[src/rtl/mult_share_pkg.sv]
// Shared constants and types for the multiplier-sharing controller.
package mult_share_pkg;

    localparam int unsigned MULT_LAT = 4;

    function automatic int unsigned id_w(input int unsigned n);
        return (n > 1) ? $clog2(n) : 1;
    endfunction

    // Sized for the default configuration: 4 requesters, 8-bit operands.
    localparam int unsigned RSP_ID_W   = 2;
    localparam int unsigned RSP_DATA_W = 16;

    typedef struct packed {
        logic [RSP_ID_W-1:0]   id;
        logic [RSP_DATA_W-1:0] data;
    } rsp_entry_t;

endpackage

[src/rtl/mult_share_rsp_fifo.sv]
// Show-ahead synchronous FIFO with occupancy count; simultaneous push/pop legal at any level.
module mult_share_rsp_fifo #(
    parameter  int unsigned Width = 18,
    parameter  int unsigned Depth = 8,
    localparam int unsigned PtrW  = (Depth > 1) ? $clog2(Depth) : 1,
    localparam int unsigned CntW  = $clog2(Depth + 1)
) (
    input  logic             clk_i,
    input  logic             rst_ni,
    input  logic             push_i,
    input  logic [Width-1:0] wdata_i,
    input  logic             pop_i,
    output logic             valid_o,
    output logic [Width-1:0] rdata_o,
    output logic [CntW-1:0]  count_o
);

    logic [Width-1:0] mem_q [Depth];
    logic [PtrW-1:0]  wptr_q, wptr_d, rptr_q, rptr_d;
    logic [CntW-1:0]  count_q, count_d;
    logic             do_pop;

    assign valid_o = (count_q != '0);
    assign do_pop  = pop_i && valid_o;
    assign count_o = count_q;
    assign rdata_o = valid_o ? mem_q[rptr_q] : '0;

    always_comb begin
        wptr_d  = wptr_q;
        rptr_d  = rptr_q;
        count_d = count_q;
        if (push_i) begin
            wptr_d = (wptr_q == PtrW'(Depth - 1)) ? '0 : wptr_q + PtrW'(1);
        end
        if (do_pop) begin
            rptr_d = (rptr_q == PtrW'(Depth - 1)) ? '0 : rptr_q + PtrW'(1);
        end
        if (push_i && !do_pop) begin
            count_d = count_q + CntW'(1);
        end else if (!push_i && do_pop) begin
            count_d = count_q - CntW'(1);
        end
    end

    always_ff @(posedge clk_i) begin
        if (!rst_ni) begin
            wptr_q  <= '0;
            rptr_q  <= '0;
            count_q <= '0;
        end else begin
            wptr_q  <= wptr_d;
            rptr_q  <= rptr_d;
            count_q <= count_d;
        end
    end

    always_ff @(posedge clk_i) begin
        if (push_i) begin
            mem_q[wptr_q] <= wdata_i;
        end
    end

    // Upstream credit accounting must make this unreachable.
    always_ff @(posedge clk_i) begin
        if (rst_ni) begin
            assert (!(push_i && !pop_i && count_q == CntW'(Depth)))
                else $error("rsp fifo overflow");
        end
    end

endmodule

[src/rtl/mult_share_ctrl.sv]
// Round-robin sharing of one pipelined multiplier; results return id-tagged through a
// credit-protected response FIFO.
module mult_share_ctrl #(
    parameter  int unsigned NUM_REQ   = 4,
    parameter  int unsigned DATA_W    = 8,
    parameter  int unsigned MULT_LAT  = 4,
    parameter  int unsigned RSP_DEPTH = 8,
    localparam int unsigned ID_W      = mult_share_pkg::id_w(NUM_REQ)
) (
    input  logic                      clk,
    input  logic                      reset,
    input  logic [NUM_REQ-1:0]        req_valid,
    output logic [NUM_REQ-1:0]        req_ready,
    input  logic [NUM_REQ*DATA_W-1:0] req_a,
    input  logic [NUM_REQ*DATA_W-1:0] req_b,
    output logic [DATA_W-1:0]         mult_a,
    output logic [DATA_W-1:0]         mult_b,
    input  logic [2*DATA_W-1:0]       mult_result,
    output logic                      rsp_valid,
    input  logic                      rsp_ready,
    output logic [ID_W-1:0]           rsp_id,
    output logic [2*DATA_W-1:0]       rsp_data
);

    import mult_share_pkg::*;

    localparam int unsigned PIPE_D = MULT_LAT + 1;
    localparam int unsigned INF_W  = $clog2(PIPE_D + 1);
    localparam int unsigned CNT_W  = $clog2(RSP_DEPTH + 1);
    localparam int unsigned SUM_W  = $clog2(RSP_DEPTH + PIPE_D + 1);

    logic [ID_W-1:0]              rr_q, rr_d;
    logic [DATA_W-1:0]            mult_a_q, mult_a_d, mult_b_q, mult_b_d;
    logic [PIPE_D-1:0]            tag_vld_q, tag_vld_d;
    logic [PIPE_D-1:0][ID_W-1:0]  tag_id_q, tag_id_d;
    logic [INF_W-1:0]             inflight_q, inflight_d;

    logic [CNT_W-1:0]  fifo_count;
    logic              can_issue, found, push;
    logic [ID_W-1:0]   gid, cand;
    logic [NUM_REQ-1:0] grant;
    rsp_entry_t        push_entry, head_entry;

    // Conservative: a pop in this cycle does not free a credit until next cycle.
    assign can_issue = (SUM_W'(fifo_count) + SUM_W'(inflight_q)) < SUM_W'(RSP_DEPTH);
    assign push      = tag_vld_q[PIPE_D-1];

    always_comb begin
        found = 1'b0;
        gid   = '0;
        cand  = '0;
        grant = '0;
        if (reset && can_issue) begin
            for (int unsigned k = 0; k < NUM_REQ; k++) begin
                cand = ID_W'((32'(rr_q) + k) % NUM_REQ);
                if (!found && req_valid[cand]) begin
                    found = 1'b1;
                    gid   = cand;
                end
            end
        end
        if (found) begin
            grant[gid] = 1'b1;
        end
    end

    assign req_ready = grant;

    always_comb begin
        mult_a_d   = '0;
        mult_b_d   = '0;
        rr_d       = rr_q;
        inflight_d = inflight_q;
        for (int i = 0; i < int'(NUM_REQ); i++) begin
            if (grant[i]) begin
                mult_a_d = req_a[i*DATA_W +: DATA_W];
                mult_b_d = req_b[i*DATA_W +: DATA_W];
            end
        end
        if (found) begin
            rr_d = (gid == ID_W'(NUM_REQ - 1)) ? '0 : gid + ID_W'(1);
        end
        if (found && !push) begin
            inflight_d = inflight_q + INF_W'(1);
        end else if (!found && push) begin
            inflight_d = inflight_q - INF_W'(1);
        end
        tag_vld_d = {tag_vld_q[PIPE_D-2:0], found};
        tag_id_d  = {tag_id_q[PIPE_D-2:0], gid};
    end

    always_ff @(posedge clk) begin
        if (!reset) begin
            rr_q       <= '0;
            mult_a_q   <= '0;
            mult_b_q   <= '0;
            tag_vld_q  <= '0;
            tag_id_q   <= '0;
            inflight_q <= '0;
        end else begin
            rr_q       <= rr_d;
            mult_a_q   <= mult_a_d;
            mult_b_q   <= mult_b_d;
            tag_vld_q  <= tag_vld_d;
            tag_id_q   <= tag_id_d;
            inflight_q <= inflight_d;
        end
    end

    assign mult_a = mult_a_q;
    assign mult_b = mult_b_q;

    always_comb begin
        push_entry      = '0;
        push_entry.id   = tag_id_q[PIPE_D-1];
        push_entry.data = mult_result;
    end

    mult_share_rsp_fifo #(
        .Width ($bits(rsp_entry_t)),
        .Depth (RSP_DEPTH)
    ) u_rsp_fifo (
        .clk_i   (clk),
        .rst_ni  (reset),
        .push_i  (push),
        .wdata_i (push_entry),
        .pop_i   (rsp_ready),
        .valid_o (rsp_valid),
        .rdata_o (head_entry),
        .count_o (fifo_count)
    );

    assign rsp_id   = head_entry.id;
    assign rsp_data = head_entry.data;

endmodule

[config.mk]
export PLATFORM = ihp-sg13g2
export DESIGN_NAME = mult_share_ctrl
export DESIGN_NICKNAME = d
export VERILOG_FILES = /design/src/rtl/mult_share_pkg.sv /design/src/rtl/mult_share_rsp_fifo.sv /design/src/rtl/mult_share_ctrl.sv
export SDC_FILE = /design/constraint.sdc
export NUM_CORES = 1
export LEC_CHECK = 0
export ABC_AREA = 0
export BUFFER_PORTS_ARGS = -buffer_cell sg13g2_buf_4
export CORE_ASPECT_RATIO = 0.75
export CORE_MARGIN = 20
export CORE_UTILIZATION = 52
export CTS_CLUSTER_DIAMETER = 50
export CTS_CLUSTER_SIZE = 6
export DETAILED_ROUTE_END_ITERATION = 7
export GPL_TIMING_DRIVEN = 0
export PLACE_DENSITY_LB_ADDON = 0.3
export SLEW_MARGIN = 10
export SYNTH_ARGS = -nofsm -noshare
export SYNTH_HDL_FRONTEND = slang
export SYNTH_SLANG_ARGS = --single-unit
[constraint.sdc]
create_clock -name clk -period 1.22 [get_ports clk]
set_clock_uncertainty 0.05 [all_clocks]
set_input_delay 0.122 -clock clk [delete_from_list [all_inputs] [get_ports clk]]
set_output_delay 0.122 -clock clk [all_outputs]
set_load 0.02 [all_outputs]
Yosys cells after proc, flatten, opt, wreduce, memory -nomap -nowiden
Memories as Yosys holds them, arrays and structs flattened. A register that Yosys moved wholly into a read port is not among the register bits.
Cells that the tools add are included.
Word-level totals
  register bits after elaboration: 46
  bits in writable memories: 144
  input port bits: 87
  output and inout bits: 39
  logic and storage cells: 98
  memories kept: 1
Operators by class
  $add $sub $neg: 11
  $lt $le $gt $ge: 7
  equal/unequal tests: 3
  mux-type cells: 44
  reductions and logical operators: 19
Memories
  u_rsp_fifo.mem_q: depth 8, width 18, read ports 1, clocked after Yosys merged registers in 1, wr ports 1, line mult_share_rsp_fifo.sv:18  | logic [Width-1:0] mem_q [Depth];
Operators with widths (number)
  8-bit 2-to-1 mux: 8
  18-bit 2-to-1 mux: 1
  3-bit 2-to-1 mux: 6
  2-bit by 3-bit less-than comparator with 1-bit output, second input constant: 5
  1-bit 2-to-1 mux: 15
  2-bit 2-to-1 mux: 6
  4-bit 2-to-1 mux: 3
  1-bit logical AND: 10
  3-bit by 1-bit adder with 3-bit output, second input constant: 3
  1-bit binary-select mux with 2-bit select: 4
  3-bit == test, second input constant: 2
  1-bit logical NOT: 6
  2-bit by 1-bit adder with 2-bit output, second input constant: 2
  2-bit adder, second input constant: 2
  4-bit by 1-bit adder with 4-bit output, second input constant: 1
  4-bit by 3-bit adder with 4-bit output: 1
  4-bit less-than comparator, second input constant: 1
  2-bit nonzero test: 2
  4-bit nonzero test: 1
  4-bit by 1-bit subtractor with 4-bit output, second input constant: 1
  3-bit by 1-bit subtractor with 3-bit output, second input constant: 1
  1-bit demux with 2-bit select: 1
  2-bit == test, second input constant: 1
  2-bit by 1-bit greater-or-equal comparator with 1-bit output, second input constant: 1

Depth between registers and ports, before layout
Gate-level depths: netlist of the first run.
  depth after elaboration: 25
  mapped depth: 10
  gate-level depth less buffers: 6

By module
A second synthesis of the first run with hierarchy kept.
Second synthesis, totals
  cell total of the unflattened synthesis: 670
  area total of the unflattened synthesis: 16565.9 sq um
By module, submodules not included
  mult_share_rsp_fifo: times used 1, cells each 485, area each 13269.8 sq um
  mult_share_ctrl: times used 1, cells each 185, area each 3296.1 sq um

Worst setup path before layout of the first run
No wires, ideal clock.
  kind: reg-to-reg
  start: reg u_rsp_fifo.count_q[0], in the netlist u_rsp_fifo.count_o[0]
  end: reg inflight_q[1]
  setup time: 0.118 ns
  arrival time: 1.094 ns
  required time: 1.052 ns
  slack: -0.042 ns
  stages on the path, launching flop included: 9
  path buffers: 2
  cell sequence: dfrbpq_1 > buf_16 > a22oi_1 > o21ai_1 > a21o_2 > buf_8 > a21oi_2 > mux2_2 > mux2_1
On the way
  word-level cells in the longest chain between the ends: 7
RTL lines
  start: declaration: line mult_share_rsp_fifo.sv:20  | logic [CntW-1:0] count_q, count_d;
  start signal: assignment: line mult_share_rsp_fifo.sv:53  | count_q <= count_d;
  4-bit by 3-bit adder with 4-bit output *: line mult_share_ctrl.sv:45  | assign can_issue = (SUM_W'(fifo_count) + SUM_W'(inflight_q)) < SUM_W'(RSP_DEPTH);
  4-bit less-than comparator *: line mult_share_ctrl.sv:45
  1-bit logical AND *: line mult_share_ctrl.sv:53  | if (reset && can_issue) begin
  1-bit 2-to-1 mux *: line mult_share_ctrl.sv:53
  1-bit logical NOT: line mult_share_ctrl.sv:85  | end else if (!found && push) begin
  1-bit logical AND: line mult_share_ctrl.sv:85
  2-bit nonzero test (no line)
  end signal: assignment: line mult_share_ctrl.sv:106  | inflight_q <= inflight_d;
  end: declaration: line mult_share_ctrl.sv:36  | logic [INF_W-1:0] inflight_q, inflight_d;
Mark *: on every way between the ends. The rest lies on a longest branch, timed or not.
A chain may end at the register's enable or synchronous reset.

Worst setup path in the final report of the first run
  start: reg u_rsp_fifo.count_q[0], in the netlist u_rsp_fifo.count_o[0]
  end: out req_ready[0]
On the way
  word-level cells in the longest chain between the ends: 9
RTL lines
  4-bit by 3-bit adder with 4-bit output *: line mult_share_ctrl.sv:45
  4-bit less-than comparator *: line mult_share_ctrl.sv:45
  1-bit logical AND *: line mult_share_ctrl.sv:53
  2-bit 2-to-1 mux: line mult_share_ctrl.sv:53
  2-bit by 3-bit less-than comparator with 1-bit output (not written as such) or 2-bit by 1-bit greater-or-equal comparator with 1-bit output (tied branches): line mult_share_ctrl.sv:63  | grant[gid] = 1'b1;
  1-bit logical AND (not written as such): line mult_share_ctrl.sv:63
  1-bit 2-to-1 mux (not written as such): line mult_share_ctrl.sv:63
  1-bit demux with 2-bit select: line mult_share_ctrl.sv:63
  4-bit 2-to-1 mux *: line mult_share_ctrl.sv:62  | if (found) begin
  end: declaration: line mult_share_ctrl.sv:13  | output logic [NUM_REQ-1:0] req_ready,
Marks and branches as above.

==> results of run 1 <==
[flip-flops by register name (all words and copies together) (netlist names), named ones only]
register,count
u_rsp_fifo.mem_q,144
mult_a,8
mult_b,8
tag_id_d,8
tag_vld_q,5
u_rsp_fifo.count_o,4
inflight_q,3
u_rsp_fifo.rptr_q,3
u_rsp_fifo.wptr_q,3
push_entry,2
rr_q,2
[metrics by stage]
step / setup TNS [ns] / std cells
2_1_floorplan: -0.0380 / 945
3_3_place_gp: -10.76 / 1053
3_5_place_dp: -71.10 / 1103
4_1_cts: -13.47 / 1268
5_1_grt: -17.95 / 1316
6_report: -14.40 / 1316
[what timing repair did]
action | in CTS | in global routing
pin swaps | 22 | 62
gates resized for setup | 193 | 149
hold buffers | 80 | 0
setup buffers | 39 | 61
setup endpoints to repair | 180 | 102
endpoints found under the hold margin | 119 | 0
[where the power goes]
| part | switching, mW | internal [mW] | total (mW) |
|---|---|---|---|
| Sequential | 0.146 | 8.95 | 9.09 |
| Clock | 2.05 | 3.91 | 5.95 |
| Combinational | 1.45 | 1.85 | 3.30 |
[path summary, 6_finish.rpt]
| check | start | end | slack (ns) |
|---|---|---|---|
| worst max-delay path | u_rsp_fifo.count_o[0]$_SDFFE_PN0P_ | req_ready[0] | -0.49 |
| worst min-delay path | mult_result[13] | u_rsp_fifo.mem_q[0][13]$_DFFE_PP_ | 0.04 |
| worst max register to register | rr_q[0]$_SDFFE_PN0P_ | mult_b[6]$_SDFF_PN0_ | -0.39 |
| worst min register to register | tag_id_d[9]$_SDFF_PN0_ | push_entry[17]$_SDFF_PN0_ | 0.21 |
[kinds of logic (layout without fill, tap and decap cells)]
| logic type | Yosys count | after routing | synth area share (%) |
|---|---|---|---|
| other | 1 | 194 | 0.0426 |
| XOR/XNOR | 11 | 11 | 0.936 |
| flip-flops | 193 | 193 | 55.4 |
| multiplexers | 184 | 184 | 23.8 |
| buffers and inverters | 85 | 455 | 5.21 |
| AO/OA/AOI/OAI | 72 | 72 | 4.15 |
| AND/OR/NAND/NOR | 207 | 207 | 10.4 |
[synthesized netlist by cell type (all sizes together)]
master and number:
a21o 5, a21oi 54, a221oi 2, a22oi 4, and2 21, and3 1
buf 78, dfrbpq 193, inv 7, mux2 148, mux4 36, nand2 43
nand2b 32, nand3 57, nand3b 1, nand4 3, nor2 23, nor2b 6
nor3 2, nor4 1, o21ai 7, or2 17, tiehi 1, xnor2 5
xor2 6
[cell type report]
cell class | instances | area share (%)
repair buffers | 329 | 20.9
flip-flops and latches | 193 | 36.3
inverters | 7 | 0.181
plain buffers | 68 | 4.46
tie cells | 193 | 5.37
multi-input cells | 474 | 26.9
clock inverters | 1 | 0.0209
clock buffers | 50 | 5.80
diodes | 1 | 0.0209
[routing by layer]
metal / track usage, % / vias up / wire [um]
Metal5: 0 / - / 47
Metal4: 1.16 / 18 / 4920
Metal3: 17.3 / 575 / 19300
Metal2: 29.9 / 3978 / 26100
Metal1: - / 3780 / -
==> flow_results.xml, run 1 <==
<?xml version="1.0" encoding="UTF-8"?>
<metrics>
  <group name="clock_network">
    <metric name="tritoncts" unit="">done</metric>
    <metric name="buffer_levels_on_the_longest_clock_path" unit="">3</metric>
    <metric name="htree_levels" unit="">5</metric>
    <metric name="cts.root.buffer_cell" unit="">sg13g2_buf_8</metric>
    <metric name="clk-insertion-delay-late" unit="ns">0.38</metric>
    <metric name="cts_buffers" unit="">49</metric>
    <metric name="tritoncts_num_sinks" unit="">193</metric>
    <metric name="cts.reportedPaths.clkPinSlew" unit="ns">0.03</metric>
  </group>
  <group name="placed_design">
    <metric name="detailedPlace.worstSlack" unit="ns">-0.852</metric>
    <metric name="place.gp.congestion" unit="">0.557</metric>
    <metric name="port-buffer-count" unit="">108</metric>
    <metric name="dp_hpwl" unit="um">26900</metric>
    <metric name="placed_cell_area" unit="sq um">20400</metric>
  </group>
  <group name="worst_setup_path">
    <metric name="critical_path.slowest_cell" unit="">sg13g2_dfrbpq_2</metric>
    <metric name="timing.critical_path.to_type" unit="">output port</metric>
    <metric name="worst-endpoint-required" unit="ns">1.05</metric>
    <metric name="critical_path_arrival" unit="ns">1.54</metric>
    <metric name="worst_r2r_path_depth" unit="">11</metric>
    <metric name="timing.critical_path.slowest_cell_delay" unit="ns">0.22</metric>
    <metric name="worstSetupPathDepth" unit="">8</metric>
    <metric name="path_cells" unit="">a22oi_1, o21ai_1, nand3_1, buf_4, a21oi_2, buf_2, and3_1, buf_8</metric>
    <metric name="path_class" unit="">flop to output port</metric>
    <metric name="worstSetupStartpointType" unit="">flop</metric>
    <metric name="critical_path_peak_fanout" unit="">3</metric>
    <metric name="critPathBufInv" unit="">3</metric>
    <metric name="path_delay_family" unit="">compound AO/OA/AOI/OAI gates</metric>
  </group>
  <group name="sta">
    <metric name="period_minus_slack" unit="ns">1.71</metric>
    <metric name="slew_headroom" unit="%">90.3</metric>
    <metric name="rsz0062_at_grt" unit="">true</metric>
    <metric name="maxClockFrequency" unit="MHz">585</metric>
    <metric name="worst_margin_pin_slew" unit="ns">0.243</metric>
    <metric name="drv_fanout" unit="">1</metric>
    <metric name="hold_violations" unit="">0</metric>
    <metric name="timing.hold.ws" unit="ns">0.0384</metric>
    <metric name="fin_ws" unit="ns">-0.489</metric>
    <metric name="layout_worst_path_cycle_share" unit="%">140</metric>
    <metric name="finalSetupViolations" unit="">56</metric>
    <metric name="slew_violations" unit="">0</metric>
  </group>
  <group name="status">
    <metric name="outcome" unit="">finished with violations</metric>
    <metric name="failing_checks" unit="">fanout limit, setup timing</metric>
  </group>
  <group name="routing">
    <metric name="via_per_inst" unit="">6.35</metric>
    <metric name="detailed_route_via_count" unit="">8351</metric>
    <metric name="detailedRoute.firstIterationViolations" unit="">760</metric>
    <metric name="detail_route.first_pass.iterations" unit="">5</metric>
    <metric name="drt.antenna.violating_nets" unit="">0</metric>
    <metric name="drt-wirelength-per-cell" unit="um">38.3</metric>
    <metric name="wirelength" unit="um">50400</metric>
    <metric name="drc" unit="">0</metric>
  </group>
  <group name="logic_synthesis">
    <metric name="synth_area_leaders" unit="">sg13g2_dfrbpq_1 (55%), sg13g2_mux2_1 (16%), sg13g2_mux4_1 (8.0%)</metric>
    <metric name="yosys_register_bits" unit="">193</metric>
    <metric name="synth_top_area_cell" unit="">sg13g2_dfrbpq_1</metric>
    <metric name="synth.lib_cells_used.distinct" unit="">34</metric>
    <metric name="synth_area" unit="sq um">17100</metric>
    <metric name="yosys_warnings" unit="">1</metric>
    <metric name="syn_avg_cell_area" unit="sq um">22.6</metric>
    <metric name="syn-instance-count" unit="">753</metric>
    <metric name="synth_top_area_share" unit="%">55.4</metric>
    <metric name="synth-seq-area-share" unit="%">55.4</metric>
  </group>
  <group name="finish">
    <metric name="final_util" unit="%">82.6</metric>
    <metric name="design_area" unit="sq um">26100</metric>
    <metric name="multi_input_comb_area" unit="sq um">7020</metric>
    <metric name="mostFrequentLayoutCells" unit="">sg13g2_tiehi (193), sg13g2_dfrbpq_1 (180), sg13g2_mux2_1 (146)</metric>
    <metric name="nets" unit="">1402</metric>
    <metric name="final_common_cell" unit="">sg13g2_tiehi</metric>
    <metric name="fraction_of_final_layout_cells_with_drive_strength_greater_than_1" unit="%">27.7</metric>
    <metric name="fill_cells" unit="">878</metric>
    <metric name="area_growth_syn_to_layout" unit="%">52.9</metric>
    <metric name="layout.area.seq" unit="sq um">9480</metric>
  </group>
  <group name="pwr">
    <metric name="total_power" unit="mW">18.3</metric>
    <metric name="cellLeakagePower" unit="nW">665</metric>
    <metric name="irDropWorstVdd" unit="mV">16.7</metric>
    <metric name="power.density_cell_area" unit="nW/um^2">704</metric>
  </group>
  <group name="floorplanning">
    <metric name="std_cell_rows" unit="">40</metric>
    <metric name="tapcell.inserted" unit="">0</metric>
    <metric name="floorplan.die_area" unit="sq um">49000</metric>
    <metric name="start_util" unit="%">54.0</metric>
    <metric name="core_area" unit="sq um">31600</metric>
    <metric name="chipHeight" unit="um">197</metric>
    <metric name="die_width" unit="um">249</metric>
    <metric name="io_pins" unit="">126</metric>
  </group>
  <group name="min_path">
    <metric name="hold_path_class" unit="">input port to flop</metric>
    <metric name="worst_hold_path.num_cells" unit="">2</metric>
  </group>
  <group name="grt">
    <metric name="grt_pass1_wl" unit="um">63400</metric>
    <metric name="grt.overflow.total" unit="">0</metric>
    <metric name="grt_antenna_before_repair" unit="">1</metric>
    <metric name="grt.total_usage" unit="%">11.7</metric>
    <metric name="maximum_number_of_pins_on_one_net_before_global_route_repair" unit="">17</metric>
    <metric name="first_global_vias" unit="">7948</metric>
  </group>
  <group name="job">
    <metric name="drv_cap" unit="">0</metric>
  </group>
</metrics>
Note: power is estimated with default switching activity, not from simulation.
==> run 2: changes to the inputs <==
--- a/config.mk
+++ b/config.mk
@@ -9,7 +9,8 @@
 export BUFFER_PORTS_ARGS = -buffer_cell sg13g2_buf_4
 export CORE_ASPECT_RATIO = 0.75
 export CORE_MARGIN = 20
-export CORE_UTILIZATION = 52
+export CORE_UTILIZATION = 53
+export CTS_BUF_LIST = sg13g2_buf_4
 export CTS_CLUSTER_DIAMETER = 50
 export CTS_CLUSTER_SIZE = 6
 export DETAILED_ROUTE_END_ITERATION = 7
==> run 2 against run 1 <==
Against the previous run:
- the run still ends with fanout limit, setup timing unresolved
- critical path depth unchanged
- cell count is 0.68% higher
- first-iteration DRC count is 36% lower
- maximum frequency increased by 1.8%
- combinational power decreased by 5%
- sequential share of layout area rose by 1.1 points
- count of clock-buffer cells in the layout is 1 lower
- via count shrank 4.8%
- setup slack improved by 0.030 ns
- cell area shrank 3.0%
- critical endpoint unchanged
==> flow_results.xml, run 2 (synthesis results as in run 1) <==
<?xml version="1.0" encoding="UTF-8"?>
<metrics>
  <group name="worst_setup_path">
    <metric name="path_delay_family" unit="">buffers and inverters</metric>
    <metric name="timing.critical_path.slowest_cell_delay" unit="ns">0.21</metric>
    <metric name="worst_r2r_path_depth" unit="">11</metric>
    <metric name="worstSetupStartpointType" unit="">flop</metric>
    <metric name="critPathBufInv" unit="">4</metric>
    <metric name="reg2reg_from" unit="">rr_q[0]$_SDFFE_PN0P_</metric>
    <metric name="path_class" unit="">flop to output port</metric>
    <metric name="critical_path.slowest_cell" unit="">sg13g2_dfrbpq_2</metric>
    <metric name="path_cells" unit="">nand2b_2, a21oi_1, o21ai_1, buf_4, buf_2, buf_4, and3_1, buf_8</metric>
    <metric name="crit-reg2reg-capture" unit="">mult_a[0]$_SDFF_PN0_</metric>
    <metric name="timing.critical_path.to_type" unit="">output port</metric>
    <metric name="path_common_cell" unit="">sg13g2_buf_4</metric>
    <metric name="critical_path_peak_fanout" unit="">8</metric>
    <metric name="rrSetupSlack" unit="ns">-0.38</metric>
    <metric name="critical_path_arrival" unit="ns">1.51</metric>
    <metric name="worst-endpoint-required" unit="ns">1.05</metric>
  </group>
  <group name="sta">
    <metric name="slew_headroom" unit="%">91.6</metric>
    <metric name="period_minus_slack" unit="ns">1.68</metric>
    <metric name="worst_margin_pin_slew" unit="ns">0.210</metric>
    <metric name="fin_ws" unit="ns">-0.459</metric>
    <metric name="layout_worst_path_cycle_share" unit="%">138</metric>
    <metric name="drv_fanout" unit="">1</metric>
    <metric name="maxClockFrequency" unit="MHz">595</metric>
    <metric name="rsz0062_at_grt" unit="">true</metric>
    <metric name="hold_violations" unit="">0</metric>
    <metric name="slew_violations" unit="">0</metric>
    <metric name="finalSetupViolations" unit="">44</metric>
  </group>
  <group name="clock_network">
    <metric name="tritoncts" unit="">done</metric>
    <metric name="cts.reportedPaths.clkPinSlew" unit="ns">0.05</metric>
    <metric name="clk-insertion-delay-late" unit="ns">0.40</metric>
    <metric name="htree_levels" unit="">5</metric>
    <metric name="tritoncts_num_sinks" unit="">193</metric>
    <metric name="cts_buffers" unit="">49</metric>
    <metric name="cts.root.buffer_cell" unit="">sg13g2_buf_4</metric>
    <metric name="buffer_levels_on_the_longest_clock_path" unit="">3</metric>
  </group>
  <group name="finish">
    <metric name="layout.area.seq" unit="sq um">9480</metric>
    <metric name="largest_register_ff_count" unit="">144</metric>
    <metric name="mostFrequentLayoutCells" unit="">sg13g2_tiehi (193), sg13g2_dfrbpq_1 (180), sg13g2_mux2_1 (146)</metric>
    <metric name="largest_register" unit="">u_rsp_fifo.mem_q</metric>
    <metric name="fill_cells" unit="">1012</metric>
    <metric name="fraction_of_final_layout_cells_with_drive_strength_greater_than_1" unit="%">27.6</metric>
    <metric name="nets" unit="">1412</metric>
    <metric name="final_common_cell" unit="">sg13g2_tiehi</metric>
    <metric name="area_growth_syn_to_layout" unit="%">48.3</metric>
    <metric name="num_antenna_cells" unit="">0</metric>
    <metric name="multi_input_comb_area" unit="sq um">7030</metric>
  </group>
  <group name="placed_design">
    <metric name="detailedPlace.worstSlack" unit="ns">-0.814</metric>
    <metric name="place.gp.congestion" unit="">0.624</metric>
    <metric name="dp_hpwl" unit="um">25900</metric>
    <metric name="port-buffer-count" unit="">108</metric>
  </group>
  <group name="routing">
    <metric name="detailedRoute.firstIterationViolations" unit="">486</metric>
    <metric name="wirelength" unit="um">45500</metric>
    <metric name="detail_route.first_pass.iterations" unit="">5</metric>
    <metric name="drt.antenna.violating_nets" unit="">0</metric>
    <metric name="drt-wirelength-per-cell" unit="um">34.3</metric>
    <metric name="detailed_route_via_count" unit="">7954</metric>
    <metric name="drc" unit="">0</metric>
    <metric name="via_per_inst" unit="">6.00</metric>
  </group>
  <group name="min_path">
    <metric name="hold_path_class" unit="">input port to flop</metric>
    <metric name="timing.hold.worst_endpoint" unit="">mult_b[7]$_SDFF_PN0_</metric>
    <metric name="worst_hold_path.num_cells" unit="">5</metric>
    <metric name="holdCritStartpoint" unit="">req_valid[0]</metric>
  </group>
  <group name="floorplanning">
    <metric name="std_cell_rows" unit="">40</metric>
    <metric name="tapcell.inserted" unit="">0</metric>
    <metric name="die_width" unit="um">247</metric>
    <metric name="start_util" unit="%">54.5</metric>
    <metric name="chipHeight" unit="um">195</metric>
    <metric name="io_pins" unit="">126</metric>
    <metric name="floorplan.die_area" unit="sq um">48300</metric>
    <metric name="core_area" unit="sq um">31300</metric>
  </group>
  <group name="grt">
    <metric name="grt.overflow.total" unit="">0</metric>
    <metric name="grt_antenna_before_repair" unit="">0</metric>
    <metric name="maximum_number_of_pins_on_one_net_before_global_route_repair" unit="">17</metric>
    <metric name="first_global_vias" unit="">7915</metric>
    <metric name="grt.total_usage" unit="%">11.6</metric>
    <metric name="grt_pass1_wl" unit="um">62600</metric>
  </group>
  <group name="pwr">
    <metric name="power.density_cell_area" unit="nW/um^2">602</metric>
    <metric name="cellLeakagePower" unit="nW">649</metric>
    <metric name="total_power" unit="mW">15.2</metric>
    <metric name="irDropWorstVdd" unit="mV">10.3</metric>
  </group>
  <group name="job">
    <metric name="drv_cap" unit="">0</metric>
  </group>
  <group name="status">
    <metric name="failing_checks" unit="">fanout limit, setup timing</metric>
    <metric name="outcome" unit="">finished with violations</metric>
  </group>
</metrics>
run 2: cell count changes in the layout (fill, tap and decap cells not counted), sizes merged:
cell | previous run | this run
buf | 367 | 374
dlygate4sd3 | 80 | 82
inv | 8 | 9
antennanp | 1 | 0
run 2: worst register-to-register path, stage by stage (launching register included):
cell	delay [ns]
sg13g2_dfrbpq_2	0.21
sg13g2_nand2b_2	0.10
sg13g2_buf_2	0.08
sg13g2_nand2_2	0.05
sg13g2_a22oi_1	0.08
sg13g2_buf_2	0.11
sg13g2_buf_1	0.15
sg13g2_buf_2	0.14
sg13g2_buf_2	0.14
sg13g2_nand3_1	0.15
sg13g2_a21oi_1	0.13
sg13g2_or2_1	0.11
run 2: report_power, final:
group,internal (mW),switching (mW),total [mW]
clock network,1.48,1.59,3.07
registers,8.91,0.132,9.04
logic,1.75,1.37,3.12
total,12.1,3.09,15.2
run 2: layout make-up:
class / count / area share [%]
Sequential cell: 193 / 37.5
Clock buffer: 49 / 2.81
Multi-Input combinational cell: 474 / 27.8
Clock inverter: 2 / 0.0430
Inverter: 7 / 0.187
Buffer: 67 / 3.87
Timing Repair Buffer: 340 / 22.3
Tie cell: 193 / 5.54
run 2: through the flow:
step                      setup TNS, ns  cell area [sq um]  util [%]  cells  hold slack (ns)
after floorplan                 -0.0380              18500         -    945            0.188
after global placement            -9.04              20000      64.0   1053            0.202
after detailed placement         -64.08              20400      65.2   1103            0.203
after CTS                        -12.19              24300      77.8   1285          0.00213
after global routing             -16.26              25300      80.9   1325           0.0491
final                            -13.11              25300      80.9   1325           0.0735
run 2: worst max-delay path by stage:
| stage | from | to | slack (ns) | depth (start not counted) |
|---|---|---|---|---|
| CTS | u_rsp_fifo.count_o[0]$_SDFFE_PN0P_ | req_ready[2] | -0.47 | 9 |
| global route | rr_q[0]$_SDFFE_PN0P_ | req_ready[0] | -0.59 | 8 |
| detailed placement | flop | rsp_data[0] | -0.81 | 8 |
| finish | rr_q[0]$_SDFFE_PN0P_ | req_ready[0] | -0.46 | 8 |
| global placement | u_rsp_fifo.count_o[0]$_SDFFE_PN0P_ | rsp_data[0] | -0.37 | 6 |
| floorplan | u_rsp_fifo.count_o[0]$_SDFFE_PN0P_ | inflight_q[1]$_SDFFE_PN0P_ | -0.02 | 8 |
run 2: per-layer routing:
| metal | share of wire [%] | global-route usage (%) | wire (um) |
|---|---|---|---|
| Metal2 | 52 | 29.4 | 23600 |
| Metal3 | 41 | 17.4 | 18700 |
| Metal4 | 7.0 | 0.917 | 3180 |
| Metal5 | 0.090 | 0 | 41 |
run 2: timing repair:
action                                  in CTS  in global routing
endpoints found under the setup margin     175                119
pin swaps                                   50                 45
setup buffers                               63                 68
endpoints found under the hold margin      149                  4
gates resized for setup                    250                 88
hold buffers                                81                  1
==> run 3: changes to the inputs <==
--- a/config.mk
+++ b/config.mk
@@ -7,7 +7,7 @@
 export LEC_CHECK = 0
 export ABC_AREA = 0
 export BUFFER_PORTS_ARGS = -buffer_cell sg13g2_buf_4
-export CORE_ASPECT_RATIO = 0.75
+export CORE_ASPECT_RATIO = 2
 export CORE_MARGIN = 20
 export CORE_UTILIZATION = 53
 export CTS_BUF_LIST = sg13g2_buf_4
==> run 3 against run 2 <==
Against the previous run:
- the flow still finishes with violations (fanout limit, setup timing)
- die area up 1.5%
- total power up 1.1%
- clock power about the same
- setup slack worse by 0.071 ns
- critical path depth up 2
- combinational power up 5%
- largest power group unchanged
==> flow_results.xml, run 3 (synthesis results as in run 1) <==
<?xml version="1.0" encoding="UTF-8"?>
<metrics>
  <group name="worst_setup_path">
    <metric name="reg2reg_from" unit="">rr_q[0]$_SDFFE_PN0P_</metric>
    <metric name="worstSetupStartpointType" unit="">flop</metric>
    <metric name="timing.critical_path.to_type" unit="">output port</metric>
    <metric name="worst_r2r_path_depth" unit="">16</metric>
    <metric name="critical_path_arrival" unit="ns">1.58</metric>
    <metric name="rrSetupSlack" unit="ns">-0.48</metric>
    <metric name="worst-endpoint-required" unit="ns">1.05</metric>
    <metric name="path_class" unit="">flop to output port</metric>
    <metric name="critical_path_peak_fanout" unit="">8</metric>
    <metric name="crit-reg2reg-capture" unit="">rr_q[1]$_SDFFE_PN0P_</metric>
  </group>
  <group name="placed_design">
    <metric name="port-buffer-count" unit="">108</metric>
    <metric name="dp_cells" unit="">1103</metric>
    <metric name="dp_hpwl" unit="um">29400</metric>
    <metric name="placed_cell_area" unit="sq um">20400</metric>
    <metric name="place.gp.congestion" unit="">0.589</metric>
  </group>
  <group name="pwr">
    <metric name="irDropWorstVdd" unit="mV">10.8</metric>
    <metric name="total_power" unit="mW">15.4</metric>
    <metric name="cellLeakagePower" unit="nW">650</metric>
    <metric name="power.density_cell_area" unit="nW/um^2">599</metric>
  </group>
  <group name="finish">
    <metric name="largest_register_ff_count" unit="">144</metric>
    <metric name="final_cells" unit="">1342</metric>
    <metric name="design_area" unit="sq um">25700</metric>
    <metric name="largest_register" unit="">u_rsp_fifo.mem_q</metric>
    <metric name="area_growth_syn_to_layout" unit="%">50.9</metric>
    <metric name="final_common_cell" unit="">sg13g2_tiehi</metric>
    <metric name="nets" unit="">1429</metric>
    <metric name="num_antenna_cells" unit="">0</metric>
    <metric name="fraction_of_final_layout_cells_with_drive_strength_greater_than_1" unit="%">27.1</metric>
    <metric name="fill_cells" unit="">956</metric>
    <metric name="mostFrequentLayoutCells" unit="">sg13g2_tiehi (193), sg13g2_dfrbpq_1 (180), sg13g2_buf_4 (150)</metric>
    <metric name="final_util" unit="%">81.7</metric>
    <metric name="multi_input_comb_area" unit="sq um">7010</metric>
    <metric name="layout.area.seq" unit="sq um">9480</metric>
  </group>
  <group name="sta">
    <metric name="fin_ws" unit="ns">-0.531</metric>
    <metric name="layout_worst_path_cycle_share" unit="%">144</metric>
    <metric name="maxClockFrequency" unit="MHz">571</metric>
    <metric name="finalSetupViolations" unit="">71</metric>
    <metric name="period_minus_slack" unit="ns">1.75</metric>
    <metric name="rsz0062_at_grt" unit="">true</metric>
    <metric name="drv_fanout" unit="">1</metric>
    <metric name="worst_margin_pin_slew" unit="ns">0.216</metric>
    <metric name="hold_violations" unit="">0</metric>
    <metric name="slew_headroom" unit="%">91.4</metric>
    <metric name="slew_violations" unit="">0</metric>
    <metric name="timing.hold.ws" unit="ns">0.00598</metric>
  </group>
  <group name="grt">
    <metric name="grt.total_usage" unit="%">12.3</metric>
    <metric name="grt_pass1_wl" unit="um">65300</metric>
    <metric name="grt_antenna_before_repair" unit="">0</metric>
    <metric name="grt.overflow.total" unit="">0</metric>
    <metric name="first_global_vias" unit="">8181</metric>
    <metric name="maximum_number_of_pins_on_one_net_before_global_route_repair" unit="">17</metric>
  </group>
  <group name="status">
    <metric name="outcome" unit="">finished with violations</metric>
    <metric name="failing_checks" unit="">fanout limit, setup timing</metric>
  </group>
  <group name="routing">
    <metric name="via_per_inst" unit="">6.41</metric>
    <metric name="drt.antenna.violating_nets" unit="">0</metric>
    <metric name="drt-wirelength-per-cell" unit="um">38.0</metric>
    <metric name="detailedRoute.firstIterationViolations" unit="">759</metric>
    <metric name="drc" unit="">0</metric>
    <metric name="detail_route.first_pass.iterations" unit="">5</metric>
    <metric name="detailed_route_via_count" unit="">8596</metric>
    <metric name="wirelength" unit="um">51100</metric>
  </group>
  <group name="clock_network">
    <metric name="cts.reportedPaths.clkPinSlew" unit="ns">0.05</metric>
    <metric name="tritoncts_num_sinks" unit="">193</metric>
    <metric name="tritoncts" unit="">done</metric>
    <metric name="htree_levels" unit="">5</metric>
    <metric name="cts_buffers" unit="">49</metric>
    <metric name="buffer_levels_on_the_longest_clock_path" unit="">3</metric>
    <metric name="cts.root.buffer_cell" unit="">sg13g2_buf_4</metric>
    <metric name="clk-insertion-delay-late" unit="ns">0.41</metric>
  </group>
  <group name="floorplanning">
    <metric name="start_util" unit="%">54.2</metric>
    <metric name="chipHeight" unit="um">294</metric>
    <metric name="tapcell.inserted" unit="">0</metric>
    <metric name="io_pins" unit="">126</metric>
    <metric name="floorplan.die_area" unit="sq um">49000</metric>
    <metric name="die_width" unit="um">167</metric>
    <metric name="std_cell_rows" unit="">66</metric>
    <metric name="core_area" unit="sq um">31500</metric>
  </group>
  <group name="min_path">
    <metric name="hold_path_class" unit="">input port to flop</metric>
    <metric name="worst_hold_path.num_cells" unit="">4</metric>
    <metric name="holdCritStartpoint" unit="">reset</metric>
    <metric name="timing.hold.worst_endpoint" unit="">rr_q[0]$_SDFFE_PN0P_</metric>
  </group>
  <group name="job">
    <metric name="drv_cap" unit="">0</metric>
  </group>
</metrics>
## run 3: cell count changes in the layout (fill, tap and decap cells not counted), sizes merged
cell / delta
dlygate4sd3: +1
buf: +16
## run 3: area by class of cell
| cell class | instances | share of cell area (%) |
|---|---|---|
| timing repair buffer | 362 | 22.9 |
| buffer | 62 | 4.62 |
| tie | 193 | 5.44 |
| multi-input combinational | 474 | 27.2 |
| inverter | 7 | 0.162 |
| clock inverter | 2 | 0.0423 |
| clock buffer | 49 | 2.76 |
| sequential | 193 | 36.8 |
## run 3: worst max path at each step
stage,startpoint,end,slack (ns),cells after the start
floorplan,u_rsp_fifo.count_o[0]$_SDFFE_PN0P_,inflight_q[1]$_SDFFE_PN0P_,-0.02,8
global placement,flop,rsp_data[10],-0.37,6
detailed placement,flop,rsp_data[7],-0.87,8
CTS,u_rsp_fifo.count_o[1]$_SDFFE_PN0P_,req_ready[0],-0.46,9
global route,rr_q[0]$_SDFFE_PN0P_,req_ready[3],-0.64,10
finish,rr_q[0]$_SDFFE_PN0P_,req_ready[3],-0.53,10
## run 3: per-stage QoR
step                      setup WS, ns  TNS (ns)
final                           -0.531    -14.79
after global routing            -0.644    -20.39
after CTS                       -0.460    -14.26
after detailed placement        -0.866    -83.57
after global placement          -0.365    -11.66
after floorplan                -0.0191   -0.0380
## run 3: timing repair
action                                  4_1_cts  5_1_grt
gates resized for setup                     235      128
hold endpoints to repair                    147        2
endpoints found under the setup margin      188      131
pin swaps                                    34       68
setup buffers                                64       70
hold buffers                                 82        1
## run 3: layer usage
metal	wire length, um	share of wire (%)	GRT usage [%]
Metal4	7020	14	2.65
Metal2	27400	54	34.8
Metal5	74	0.14	0
Metal3	16500	32	14.7
## run 3: report_power, final
part	total, mW	switching (mW)	internal [mW]
Sequential	9.04	0.130	8.91
Clock	3.08	1.60	1.48
Combinational	3.28	1.49	1.79
Total	15.4	3.22	12.2
## run 3: worst max-delay path: stages (launching register included)
cell             delay (ns)
sg13g2_dfrbpq_2        0.22
sg13g2_buf_1           0.08
sg13g2_nand2b_2        0.10
sg13g2_nand2_1         0.06
sg13g2_a22oi_1         0.10
sg13g2_buf_2           0.13
sg13g2_buf_8           0.08
sg13g2_buf_8           0.08
sg13g2_and2_1          0.11
sg13g2_and2_1          0.12
sg13g2_buf_8           0.09
